**config.mk**
```make
export PLATFORM = asap7
export DESIGN_NAME = alu_access_arbiter
export DESIGN_NICKNAME = d
export VERILOG_FILES = /design/src/rtl/alu_pkg.sv /design/src/rtl/alu_rr_arbiter.sv /design/src/rtl/alu_access_arbiter.sv
export SDC_FILE = /design/constraint.sdc
export NUM_CORES = 1
export LEC_CHECK = 0
export ABC_AREA = 1
export CAP_MARGIN = 40
export CORE_UTILIZATION = 45
export CORNER = TC
export CTS_CLUSTER_DIAMETER = 20
export DETAILED_ROUTE_END_ITERATION = 10
export DONT_BUFFER_PORTS = 1
export PLACE_DENSITY = 0.63
export SLEW_MARGIN = 0
export SYNTH_ARGS = -nofsm -noshare
export SYNTH_HDL_FRONTEND = slang
export SYNTH_SLANG_ARGS = --single-unit
```
**constraint.sdc**
```tcl
# times in ps, capacitances in fF
create_clock -name clk -period 208 [get_ports clk]
set_input_delay 10.4 -clock clk [delete_from_list [all_inputs] [get_ports clk]]
set_output_delay 10.4 -clock clk [all_outputs]
set_load 1 [all_outputs]
```
**src/rtl/alu_pkg.sv**
```systemverilog
// ALU control codes, arbiter FSM state encoding and opcode legality helper
// shared by the ALU access arbiter files.
package alu_pkg;

  localparam logic [3:0] ALU_AND = 4'b0000;
  localparam logic [3:0] ALU_ADD = 4'b0010;
  localparam logic [3:0] ALU_SUB = 4'b0110;
  localparam logic [3:0] ALU_SLT = 4'b0111;
  localparam logic [3:0] ALU_NOR = 4'b1100;
  localparam logic [3:0] ALU_SLL = 4'b1110;
  localparam logic [3:0] ALU_NOP = 4'b1111;

  typedef enum logic [1:0] {
    ST_IDLE = 2'd0,
    ST_EXEC = 2'd1,
    ST_RESP = 2'd2
  } arb_state_e;

  function automatic logic is_legal_op(input logic [3:0] op);
    logic legal;
    case (op)
      ALU_AND, ALU_ADD, ALU_SUB, ALU_SLT, ALU_NOR, ALU_SLL: legal = 1'b1;
      default:                                              legal = 1'b0;
    endcase
    return legal;
  endfunction

endpackage

```
**src/rtl/alu_rr_arbiter.sv**
```systemverilog
// Round-robin grant: first asserted valid at or after ptr, wrapping; produces
// a one-hot grant, its index and an any-grant flag. Purely combinational.
module alu_rr_arbiter #(
  parameter int NUM_REQ = 2
) (
  input  logic [NUM_REQ-1:0] valid,
  input  logic [1:0]         ptr,
  output logic [NUM_REQ-1:0] grant,
  output logic [1:0]         grant_idx,
  output logic               grant_any
);

  logic [3:0] valid_pad_s;
  logic [1:0] cand_s;

  function automatic logic [1:0] wrap_add(input logic [1:0] base, input int off);
    int sum;
    sum = int'(base) + off;
    if (sum >= NUM_REQ) begin
      sum = sum - NUM_REQ;
    end else begin
      sum = sum;
    end
    return sum[1:0];
  endfunction

  // Scan requesters starting at the pointer and pick the first valid one
  always_comb begin
    valid_pad_s                = 4'b0000;
    valid_pad_s[NUM_REQ-1:0]   = valid;
    grant_idx                  = 2'd0;
    grant_any                  = 1'b0;
    cand_s                     = 2'd0;
    for (int k = 0; k < NUM_REQ; k++) begin
      cand_s = wrap_add(ptr, k);
      if (!grant_any && valid_pad_s[cand_s]) begin
        grant_any = 1'b1;
        grant_idx = cand_s;
      end else begin
        grant_any = grant_any;
      end
    end
    if (grant_any) begin
      grant = NUM_REQ'(1'b1) << grant_idx;
    end else begin
      grant = '0;
    end
  end

endmodule

```
**src/rtl/alu_access_arbiter.sv**
```systemverilog
// Shares one combinational ALU among NUM_REQ requesters: round-robin grant,
// operand latch, single EXEC cycle, registered response with backpressure.
// Optional opcode screening is built in when ALU_ARB_OPCHECK_EN is defined.
module alu_access_arbiter
  import alu_pkg::*;
#(
  parameter int NUM_REQ = 2,
  parameter int DATA_W  = 32
) (
  input  logic                      clk,
  input  logic                      rst_n,
  input  logic [NUM_REQ-1:0]        req_valid,
  output logic [NUM_REQ-1:0]        req_ready,
  input  logic [4*NUM_REQ-1:0]      req_op,
  input  logic [DATA_W*NUM_REQ-1:0] req_a,
  input  logic [DATA_W*NUM_REQ-1:0] req_b,
  input  logic [5*NUM_REQ-1:0]      req_shamt,
  output logic [DATA_W-1:0]         alu_rs,
  output logic [DATA_W-1:0]         alu_rt,
  output logic [4:0]                alu_shamt,
  output logic [3:0]                alu_ctrl,
  input  logic [DATA_W-1:0]         alu_result,
  input  logic                      alu_zero,
  output logic                      rsp_valid,
  input  logic                      rsp_ready,
  output logic [1:0]                rsp_id,
  output logic [DATA_W-1:0]         rsp_result,
  output logic                      rsp_zero,
  output logic                      rsp_err
);

  arb_state_e          state_r, state_s;
  logic [1:0]          ptr_r, ptr_s;
  logic [NUM_REQ-1:0]  grant_s;
  logic [1:0]          grant_idx_s;
  logic                grant_any_s;
  logic                accept_s;
  logic                op_legal_s;
  logic [3:0]          op_r;
  logic [DATA_W-1:0]   a_r, b_r;
  logic [4:0]          shamt_r;
  logic [1:0]          id_r;
  logic [DATA_W-1:0]   rsp_result_r;
  logic                rsp_zero_r, rsp_err_r;

  alu_rr_arbiter #(.NUM_REQ(NUM_REQ)) u_rr (
    .valid     (req_valid),
    .ptr       (ptr_r),
    .grant     (grant_s),
    .grant_idx (grant_idx_s),
    .grant_any (grant_any_s)
  );

`ifdef ALU_ARB_OPCHECK_EN
  assign op_legal_s = is_legal_op(op_r);
`else
  assign op_legal_s = 1'b1;
`endif

  // Next state, grant acceptance and pointer advance
  always_comb begin
    state_s   = state_r;
    ptr_s     = ptr_r;
    req_ready = '0;
    accept_s  = 1'b0;
    case (state_r)
      ST_IDLE: begin
        if (grant_any_s) begin
          req_ready = grant_s;
          accept_s  = 1'b1;
          state_s   = ST_EXEC;
          ptr_s     = (grant_idx_s == 2'(NUM_REQ - 1)) ? 2'd0 : grant_idx_s + 2'd1;
        end else begin
          state_s = ST_IDLE;
        end
      end
      ST_EXEC: state_s = ST_RESP;
      ST_RESP: begin
        if (rsp_ready) begin
          state_s = ST_IDLE;
        end else begin
          state_s = ST_RESP;
        end
      end
      default: state_s = ST_IDLE;
    endcase
  end

  // ALU control is live only in EXEC, and only for screened-legal opcodes
  always_comb begin
    if (state_r == ST_EXEC && op_legal_s) begin
      alu_ctrl = op_r;
    end else begin
      alu_ctrl = ALU_NOP;
    end
  end

  // FSM state and round-robin pointer registers
  always_ff @(posedge clk or negedge rst_n) begin
    if (!rst_n) begin
      state_r <= ST_IDLE;
      ptr_r   <= 2'd0;
    end else begin
      state_r <= state_s;
      ptr_r   <= ptr_s;
    end
  end

  // Operand latch on the accepting edge
  always_ff @(posedge clk or negedge rst_n) begin
    if (!rst_n) begin
      op_r    <= 4'd0;
      a_r     <= '0;
      b_r     <= '0;
      shamt_r <= 5'd0;
      id_r    <= 2'd0;
    end else if (accept_s) begin
      op_r    <= req_op[4*grant_idx_s +: 4];
      a_r     <= req_a[DATA_W*grant_idx_s +: DATA_W];
      b_r     <= req_b[DATA_W*grant_idx_s +: DATA_W];
      shamt_r <= req_shamt[5*grant_idx_s +: 5];
      id_r    <= grant_idx_s;
    end else begin
      op_r    <= op_r;
      a_r     <= a_r;
      b_r     <= b_r;
      shamt_r <= shamt_r;
      id_r    <= id_r;
    end
  end

  // Result capture at the end of EXEC; held unchanged through RESP
  always_ff @(posedge clk or negedge rst_n) begin
    if (!rst_n) begin
      rsp_result_r <= '0;
      rsp_zero_r   <= 1'b0;
      rsp_err_r    <= 1'b0;
    end else if (state_r == ST_EXEC) begin
      rsp_result_r <= op_legal_s ? alu_result : '0;
      rsp_zero_r   <= op_legal_s & alu_zero;
      rsp_err_r    <= ~op_legal_s;
    end else begin
      rsp_result_r <= rsp_result_r;
      rsp_zero_r   <= rsp_zero_r;
      rsp_err_r    <= rsp_err_r;
    end
  end

  assign alu_rs     = a_r;
  assign alu_rt     = b_r;
  assign alu_shamt  = shamt_r;
  assign rsp_valid  = (state_r == ST_RESP);
  assign rsp_id     = id_r;
  assign rsp_result = rsp_result_r;
  assign rsp_zero   = rsp_zero_r;
  assign rsp_err    = rsp_err_r;

endmodule

```
==> results of run 1 <==
## cells by family after synthesis
kind of cell	Yosys count	share of synthesized area
AO/OA/AOI/OAI	255	0.299
buffers and inverters	325	0.159
flip-flops	110	0.377
other	2	0.000791
AND/OR/NAND/NOR	192	0.165
## what timing repair did
item / CTS / global route
hold buffers: 228 / 275
endpoints found under the setup margin: 116 / 115
pin swaps: 12 / 14
setup buffers: 25 / 6
cloned: 7 / 4
hold endpoints to repair: 219 / 132
## area by class of cell
cell class,count,area (um2),area share
Clock buffer,9,0.919,0.00550
Tap cell,114,3.32,0.0199
Clock inverter,7,1.22,0.00733
Timing Repair inverter,1,0.146,0.000873
Inverter,257,11.5,0.0689
Tie cell,112,4.90,0.0293
Timing Repair Buffer,588,51.6,0.309
Multi-Input combinational cell,447,51.7,0.310
Sequential cell,110,41.7,0.250
## cell usage in the layout, fill, tap and decap left out, drive strengths merged
| cell type | count |
|---|---|
| AND3 | 33 |
| INV | 263 |
| AND2 | 1 |
| NAND2 | 151 |
| NOR2 | 3 |
| AOI211 | 73 |
| AO21 | 34 |
| OR2 | 4 |
| CKINVDC | 2 |
| OAI21 | 75 |
| TIEHI | 110 |
| AOI21 | 73 |
| BUF | 597 |
| TIELO | 2 |
| DFFASRHQN | 110 |
## worst min-delay path: cells and delay by family
kind	cells	cell delay (ps)
and+or+nand+nor	1	7
buffers and inverters	2	31
AOI/OAI and AO/OA	2	26
## report_power, final
group	switching [W]	total [W]	leakage, nW	internal (W)
combinational	0.00144	0.00259	97.8	0.00116
sequential	0.000105	0.00115	18.6	0.00104
clock	0.000242	0.000345	2.09	0.000104
total	0.00178	0.00408	119	0.00230
## flip-flops by register name, summed over array words and instances, names as in the netlist
register / cells
ptr_r: 1
rsp_result: 32
state_r: 2
alu_rt: 32
alu_rs: 32
alu_shamt: 5
op_r: 4
rsp_id: 1
rsp_zero: 1
## per-stage QoR
step           hold WS (ps)  power (W)  utilization  area [um2]
6_report              -16.6    0.00408        0.695         167
5_1_grt               -18.5    0.00422        0.695         167
4_1_cts               -51.6    0.00387        0.603         145
3_5_place_dp          -7.44    0.00302        0.492         118
3_3_place_gp          -7.18    0.00301        0.492         118
2_1_floorplan         -10.8    0.00278            -         115
## routing by layer
metal  track usage  share of wire
M3           0.210           0.50
M4          0.0457           0.13
M7               0              0
M5          0.0369          0.060
M2           0.245           0.31
M6               0              0
## final timing paths
path / startpoint / to / slack (ps) / depth (start not counted)
min: req_valid[1] / alu_rt[13] / -17 / 5
max in group asynchronous: rst_n / alu_rt[24] / 77 / 6
max: state_r[0] / alu_rs[12] / -49 / 9
min in group asynchronous: rst_n / rsp_id[0] / 4 / 5
min reg2reg: rsp_id[0] / rsp_id[0] / 56 / 1
max reg2reg: state_r[0] / alu_rs[12] / -49 / 9
==> key figures, run 1 <==
Die
  • I/O pin total: 296
  • Die H: 17.7 um
  • # rows: 57
  • Core ar.: 240 um2
  • DIE WIDTH: 17.7 um
  • Initial Utilization: 0.460
  • Die area: 312 um2

Synthesis
  • Mean Syn Cell Area: 0.125 um2
  • Register bit total from synthesis: 110
  • YS warnings: 1
  • Synthesized instance count: 884
  • Synth area leader: DFFASRHQNx1
  • Area share of the largest cell type after synthesis: 0.377
  • Distinct cells, synth: 22
  • Async SR Flop Fraction: 1.00
  • Register area share after synthesis: 0.377
  • Top-count cell post-synth: INVx1
  • Post-Syn Area: 111 um2
  • Top cell types by occurrence after synthesis: INVx1, NAND2x1, DFFASRHQNx1, OAI21x1
  • Top FF cell, synth: DFFASRHQNx1
  • Top post-synthesis cells by area: DFFASRHQNx1, AOI211x1, NAND2x1

Drt
  • WL/cell: 2.12 um
  • Drt first pass iters: 4
  • WL final: 3490 um
  • WL M2: 1080 um
  • M4 WL: 452 um
  • Final ANT Viol Nets: 0
  • DRC viols: 0
  • Avg Vias per Cell: 6.40
  • Iteration-0 DRC Markers: 136
  • Vias: 10500
  • Wire length on M3: 1750 um

CTS
  • Clock root cell: BUFx4
  • Reg clk slew, reported paths: 37 ps
  • H-tree depth: 3
  • Num CTS Buffers: 9
  • Clock Sinks: 110
  • Max clock buf depth: 2
  • CTS tree: built
  • Worst-Skew Late Latency: 71 ps

Finish
  • Layout cell share with drive strength beyond 1: 0.424
  • Synth-to-layout area growth: 51.1%
  • Layout Nets: 1710
  • Finished Layout Cells: 1645
  • Filler cells: 987
  • Diodes inserted: 0

GRT
  • Vias in the first global route: 8411
  • Largest net degree at the start of global routing: 111
  • GRT overflow: 0
  • First-pass GRT wire length: 4440 um
  • Total Routing Usage GR: 0.109

Setup path
  • Critical path data arrival time: 309 ps
  • Buffers and inverters on the worst path: 5
  • Nature of the critical path endpoint: register
  • Crit path cell chain: NAND2x2, NOR2x2, BUFx6f, BUFx3, BUFx6f, BUFx12f, BUFx12f, OAI21x1, NAND2x2
  • Required @ worst endpoint: 260 ps
  • CP Max Fanout: 8
  • CP top delay family: buffers and inverters
  • Cell at the slowest stage of the critical path: DFFASRHQNx1
  • Crit path kind: reg2reg
  • Critical path's largest stage delay: 74 ps
  • Crit path launch type: register

Timing
  • Max Freq: 3890 MHz
  • Fin Hold WS: -16.6 ps
  • Endpoints failing setup: 112
  • Worst setup margin: -48.9 ps
  • Hold Fails Final Rpt: 63
  • Slew margin rel.: 0.459
  • RSZ-0062 raised after global routing: yes
  • Tcrit/Tclk final: 1.23
  • Tightest Pin Transition: 173 ps
  • Setup tns final: -3017 ps
  • Final min period: 257 ps
  • Fin Clk Skew: 7.08 ps
  • Final Max Tran Viols: 0

Power and ir drop
  • Pleak: 119 nW
  • Pwr/cell area: 24400 nW/um2
  • VDD IR max: 0.0108 V

Worst hold path
  • HP Class: in2reg

Place
  • GP Congestion: 0.555
  • Detailed Place HPWL: 1880 um
  • Pre-CTS WS: -22.6 ps
  • Port bufs: 0
  • Placed cells: 1090

Run status
  • Failing checks: negative hold slack, negative setup slack
  • Status: finished with violations

Job
  • Max-cap violations: 0
(Power assumes the default switching activity.)
==> inputs of run 2 (changes only) <==
- CORE_UTILIZATION: 45 -> 56
- PLACE_DENSITY: 0.63 -> 0.76
- SETUP_SLACK_MARGIN: not set -> 5.0
==> key figures, run 2 (same netlist as run 1, synthesis figures left out) <==
Job
  • Max-cap violations: 0 (unchanged)

Finish
  • Synth-to-layout area growth: 53.3%
  • Layout cell share with drive strength beyond 1: 0.459 (+0.0350)
  • Layout Nets: 1701 (-0.53%)
  • Diodes inserted: 0 (unchanged)
  • Commonest non-fill, non-tap cell in the layout: BUFx2
  • Filler cells: 579 (-41%)
  • Finished Layout Cells: 1623 (-1.3%)
  • Most frequent cells in the layout: BUFx2, INVx1, DFFASRHQNx1, TIEHIx1, NAND2x2

Worst hold path
  • HP Class: in2reg

Power and ir drop
  • Net load switching power: 0.00196 W (+10%)
  • Seq pwr share: 0.265 (-0.016)
  • Pleak: 122 nW (+3.3%)
  • Internal: 0.00241 W (+4.7%)
  • VDD IR max: 0.0104 V (-4.1%)
  • Comb pwr share: 0.652 (+0.017)
  • Power, Total: 0.00437 W (+7.1%)
  • Pwr/cell area: 25800 nW/um2 (+5.6%)
  • Switching Share: 0.449 (+0.0127)
  • Proportion of power drawn by the clock network: 0.083 (-0.002)

Drt
  • Vias: 11100 (+5.5%)
  • Avg Vias per Cell: 6.84 (+7.0%)
  • WL final: 4000 um (+15%)
  • Final ANT Viol Nets: 0 (unchanged)
  • WL/cell: 2.47 um (+16%)
  • DRC viols: 0 (unchanged)
  • Drt first pass iters: 4 (unchanged)
  • Iteration-0 DRC Markers: 187 (+38%)

Die
  • Die H: 16.1 um (-9.2%)
  • Die area: 258 um2 (-18%)
  • I/O pin total: 296 (unchanged)
  • Core ar.: 193 um2 (-20%)
  • Initial Utilization: 0.574 (+0.114)
  • DIE WIDTH: 16.1 um (-9.2%)
  • # rows: 51 (-11%)

Setup path
  • Crit path launch type: register
  • Required @ worst endpoint: 198 ps (-63 ps)
  • CP Max Fanout: 2 (-6)
  • Nature of the critical path endpoint: primary output
  • Crit path kind: reg2out
  • Critical path data arrival time: 246 ps (-63 ps)

Timing
  • Tcrit/Tclk final: 1.23 (about the same)
  • Worst setup margin: -48.7 ps (+0.119 ps)
  • Fin Hold WS: -10.2 ps (+6.32 ps)
  • RSZ-0062 raised after global routing: yes
  • Slew margin rel.: 0.173 (-0.286)
  • Endpoints failing setup: 114 (+1.8%)
  • Max Freq: 3890 MHz (about the same)
  • Setup tns final: -3174 ps (-157 ps)
  • Hold Fails Final Rpt: 54 (-14%)
  • Tightest Pin Transition: 265 ps (+91.5 ps)
  • Fin Clk Skew: 4.35 ps (-2.73 ps)
  • Final min period: 257 ps (-0.119 ps)
  • Final Max Tran Viols: 0 (unchanged)

Place
  • Port bufs: 0 (unchanged)
  • Detailed Place HPWL: 1830 um (-2.8%)
  • GP Congestion: 0.563 (+1.4%)
  • Placed cells: 1073 (-1.6%)

CTS
  • H-tree depth: 3 (unchanged)
  • Max clock buf depth: 2 (unchanged)
  • Clock root cell: BUFx4
  • Clock Sinks: 110 (unchanged)
  • Worst-Skew Late Latency: 67 ps (-4 ps)
  • Num CTS Buffers: 9 (unchanged)
  • Reg clk slew, reported paths: 34 ps (-3 ps)
  • CTS tree: built

Run status
  • Status: finished with violations
  • Failing checks: negative hold slack, negative setup slack

GRT
  • First-pass GRT wire length: 4630 um (+4.3%)
  • Total Routing Usage GR: 0.141 (+0.0317)
  • Vias in the first global route: 8762 (+4.2%)
  • GRT overflow: 0 (unchanged)
  • Largest net degree at the start of global routing: 111 (unchanged)
==> run 2: critical path, stage by stage (launching register included) <==
cell	delay, ps
DFFASRHQNx1	70
NAND2x1	27
BUFx6f	22
AND2x2	25
INVx2	11
NAND2x2	14
INVx2	9
==> run 2: power groups by stage <==
| stage | Clock (W) | Sequential [W] | Combinational [W] |
|---|---|---|---|
| after CTS | 0.000360 | 0.00114 | 0.00239 |
| after global routing | 0.000376 | 0.00117 | 0.00293 |
| after detailed placement | 0 | 0.00116 | 0.00184 |
| after global placement | 0 | 0.00116 | 0.00183 |
| after floorplan | 0 | 0.00115 | 0.00163 |
| final | 0.000362 | 0.00116 | 0.00285 |
==> run 2: layout make-up <==
cell class / instances / area [um2] / share of cell area
Clock buffer: 12 / 1.50 / 0.00886
Timing Repair inverter: 1 / 0.146 / 0.000861
Tap cell: 102 / 2.97 / 0.0176
Multi-Input combinational cell: 447 / 55.2 / 0.326
Clock inverter: 3 / 0.306 / 0.00181
Inverter: 257 / 11.5 / 0.0677
Tie cell: 112 / 4.90 / 0.0289
Sequential cell: 110 / 41.7 / 0.246
Timing Repair Buffer: 579 / 51.2 / 0.302
==> run 2: repair_timing <==
action / in CTS / in global routing
setup buffers: 18 / 12
endpoints found under the setup margin: 115 / 115
pin swaps: 8 / 105
cloned: 15 / 2
hold buffers: 225 / 271
hold endpoints to repair: 219 / 112
==> run 2: per-layer routing <==
metal,track usage,wire length (um),up-vias
M2,0.287,1020,5802
M4,0.0552,562,259
M1,-,-,3842
M5,0.0670,289,2
M3,0.284,2120,1201
M7,0,3,-
M6,0,0,2
==> run 2: worst paths after layout <==
path                       startpoint        endpoint  slack [ps]  cells after the start
setup / recovery             ptr_r[0]    req_ready[0]         -49                      6
hold reg to reg             rsp_id[0]       rsp_id[0]          58                      1
max in group asynchronous       rst_n  rsp_result[26]         110                      5
min in group asynchronous       rst_n      alu_rt[13]          -1                      5
setup reg to reg           state_r[1]      alu_rs[21]         -39                      9
hold / removal              req_a[50]      alu_rs[18]         -10                      6
==> run 2: through the flow <==
| step | util | area [um2] | hold WS [ps] | worst slack (ps) |
|---|---|---|---|---|
| after floorplan | - | 116 | -10.8 | -8.21 |
| after global placement | 0.612 | 118 | -8.76 | -6.55 |
| after detailed placement | 0.612 | 118 | -8.44 | -10.7 |
| after CTS | 0.749 | 144 | -45.8 | -44.0 |
| after global routing | 0.880 | 169 | -12.5 | -57.2 |
| final | 0.880 | 169 | -10.2 | -48.7 |
==> inputs of run 3 (changes only) <==
- PLACE_DENSITY: 0.76 -> not set
- PLACE_DENSITY_LB_ADDON: not set -> 0.15
==> key figures, run 3 (same netlist as run 1, synthesis figures left out) <==
Place
  • Port bufs: 0 (unchanged)
  • GP Congestion: 0.571 (+1.4%)
  • Area post-placement: 118 um2 (-0.15%)
  • Detailed Place HPWL: 1830 um (-0.35%)

Finish
  • Most frequent cells in the layout: BUFx2, INVx1, NAND2x1, DFFASRHQNx1, TIEHIx1
  • Commonest non-fill, non-tap cell in the layout: BUFx2
  • Fin area: 166 um2 (-1.8%)
  • Synth-to-layout area growth: 50.5%
  • Layout cell share with drive strength beyond 1: 0.426 (-0.0326)
  • Diodes inserted: 0 (unchanged)
  • Layout Nets: 1699 (-0.12%)

Timing
  • Tcrit/Tclk final: 1.20 (-0.0351)
  • RSZ-0062 raised after global routing: yes
  • Final min period: 249 ps (-7.30 ps)
  • Fin Hold WS: -11.2 ps (-0.947 ps)
  • Fin Clk Skew: 4.62 ps (+0.270 ps)
  • Slew margin rel.: 0.274 (+0.102)
  • Tightest Pin Transition: 232 ps (-32.5 ps)
  • Final Max Tran Viols: 0 (unchanged)
  • Hold Fails Final Rpt: 56 (+3.7%)
  • Max Freq: 4010 MHz (+2.9%)
  • Worst setup margin: -41.5 ps (+7.30 ps)
  • Endpoints failing setup: 108 (-5.3%)

Power and ir drop
  • VDD IR max: 0.0109 V (+5.3%)
  • Pwr/cell area: 25300 nW/um2 (-1.9%)
  • Power, Total: 0.00421 W (-3.7%)
  • Pleak: 119 nW (-2.9%)

CTS
  • Worst-Skew Late Latency: 68 ps (about the same)
  • Clock Sinks: 110 (unchanged)
  • Reg clk slew, reported paths: 34 ps (about the same)
  • CTS tree: built
  • Num CTS Buffers: 9 (unchanged)
  • Clock root cell: BUFx4
  • Max clock buf depth: 2 (unchanged)
  • H-tree depth: 3 (unchanged)

Setup path
  • Reg-to-Reg Start: state_r[0]
  • FF-to-FF End: alu_rs[24]
  • Critical path data arrival time: 239 ps (-7 ps)
  • Crit path kind: reg2out
  • R2R Setup Slk: -41 ps (-2 ps)
  • Crit path launch type: register
  • R2r worst-path depth: 9 (unchanged)
  • Crit path from: ptr_r[0]
  • Nature of the critical path endpoint: primary output
  • CP Max Fanout: 2 (unchanged)
  • Worst Setup EP: req_ready[0]
  • Required @ worst endpoint: 198 ps (about the same)

Drt
  • WL final: 3800 um (-5.2%)
  • Final ANT Viol Nets: 0 (unchanged)
  • Avg Vias per Cell: 6.71 (-2.0%)
  • Vias: 10900 (-2.0%)
  • Drt first pass iters: 4 (unchanged)
  • Iteration-0 DRC Markers: 232 (+24%)
  • DRC viols: 0 (unchanged)
  • WL/cell: 2.34 um (-5.1%)

GRT
  • First-pass GRT wire length: 4380 um (-5.2%)
  • Largest net degree at the start of global routing: 111 (unchanged)
  • GRT overflow: 0 (unchanged)
  • Total Routing Usage GR: 0.132 (-0.00946)
  • Vias in the first global route: 8377 (-4.4%)

Die
  • Die area: 258 um2 (unchanged)
  • Core ar.: 193 um2 (unchanged)
  • Die H: 16.1 um (unchanged)
  • DIE WIDTH: 16.1 um (unchanged)
  • Initial Utilization: 0.574 (unchanged)
  • # rows: 51 (unchanged)
  • I/O pin total: 296 (unchanged)

Worst hold path
  • HP Class: in2reg

Job
  • Max-cap violations: 0 (unchanged)

Run status
  • Status: finished with violations
  • Failing checks: negative hold slack, negative setup slack
-- run 3: cell count changes in the layout (fill, tap and decap cells not counted), sizes merged --
cell and change:
BUF -1
-- run 3: through the flow --
| step | setup TNS, ps | utilization | hold WS, ps | std cells | setup WS, ps |
|---|---|---|---|---|---|
| after floorplan | -109 | - | -10.8 | 994 | -8.21 |
| after global placement | -165 | 0.611 | -8.63 | 1071 | -10.1 |
| after detailed placement | -387 | 0.611 | -8.71 | 1071 | -13.4 |
| after CTS | -1754 | 0.734 | -46.1 | 1330 | -40.1 |
| after global routing | -3894 | 0.864 | -16.0 | 1622 | -51.6 |
| final | -3108 | 0.864 | -11.2 | 1622 | -41.5 |
-- run 3: area by class of cell --
| class | instances | area (um2) |
|---|---|---|
| Clock buffer | 13 | 1.44 |
| Tie cell | 112 | 4.90 |
| Multi-Input combinational cell | 447 | 52.3 |
| Fill cell | 638 | 26.2 |
| Sequential cell | 110 | 41.7 |
| Timing Repair inverter | 1 | 0.146 |
| Inverter | 257 | 11.5 |
| Tap cell | 102 | 2.97 |
| Clock inverter | 3 | 0.321 |
| Timing Repair Buffer | 577 | 51.1 |
-- run 3: what timing repair did --
| item | 4_1_cts | 5_1_grt |
|---|---|---|
| endpoints found under the hold margin | 219 | 118 |
| pin swaps | 10 | 25 |
| gates cloned | 3 | 10 |
| hold buffers | 223 | 271 |
| setup buffers | 17 | 13 |
| endpoints found under the setup margin | 82 | 114 |
-- run 3: critical path, stage by stage, from the launching register on --
cell         delay (ps)
DFFASRHQNx1          71
NAND2x1              23
BUFx6f               21
AND2x4               20
INVx2                10
NAND2x2              14
INVx2                 9
-- run 3: report_power, final --
part	internal [W]	switching (W)	leakage, nW	total [W]
sequential	0.00104	0.000112	18.6	0.00115
clock	0.000134	0.000215	2.17	0.000348
combinational	0.00121	0.00150	98.1	0.00271
total	0.00238	0.00183	119	0.00421
-- run 3: how the worst min path moves through the flow --
| stage | cells after the start | startpoint | to | slack (ps) |
|---|---|---|---|---|
| final | 6 | req_a[45] | alu_rs[13] | -11 |
| after global routing | 6 | req_a[45] | alu_rs[13] | -16 |
| after CTS | 4 | req_shamt[9] | alu_shamt[4] | -46 |
| after detailed placement | 0 | rst_n | alu_rt[14] | -9 |
| after global placement | 0 | rst_n | alu_rt[14] | -9 |
| after floorplan | 0 | rst_n | alu_rs[0] | -11 |
-- run 3: metal layers --
metal,wire length [um],up-vias,track usage
M1,-,3839,-
M2,1020,5624,0.291
M3,1960,1173,0.252
M4,549,236,0.0519
M5,247,6,0.0546
M6,1,6,0
M7,11,-,0
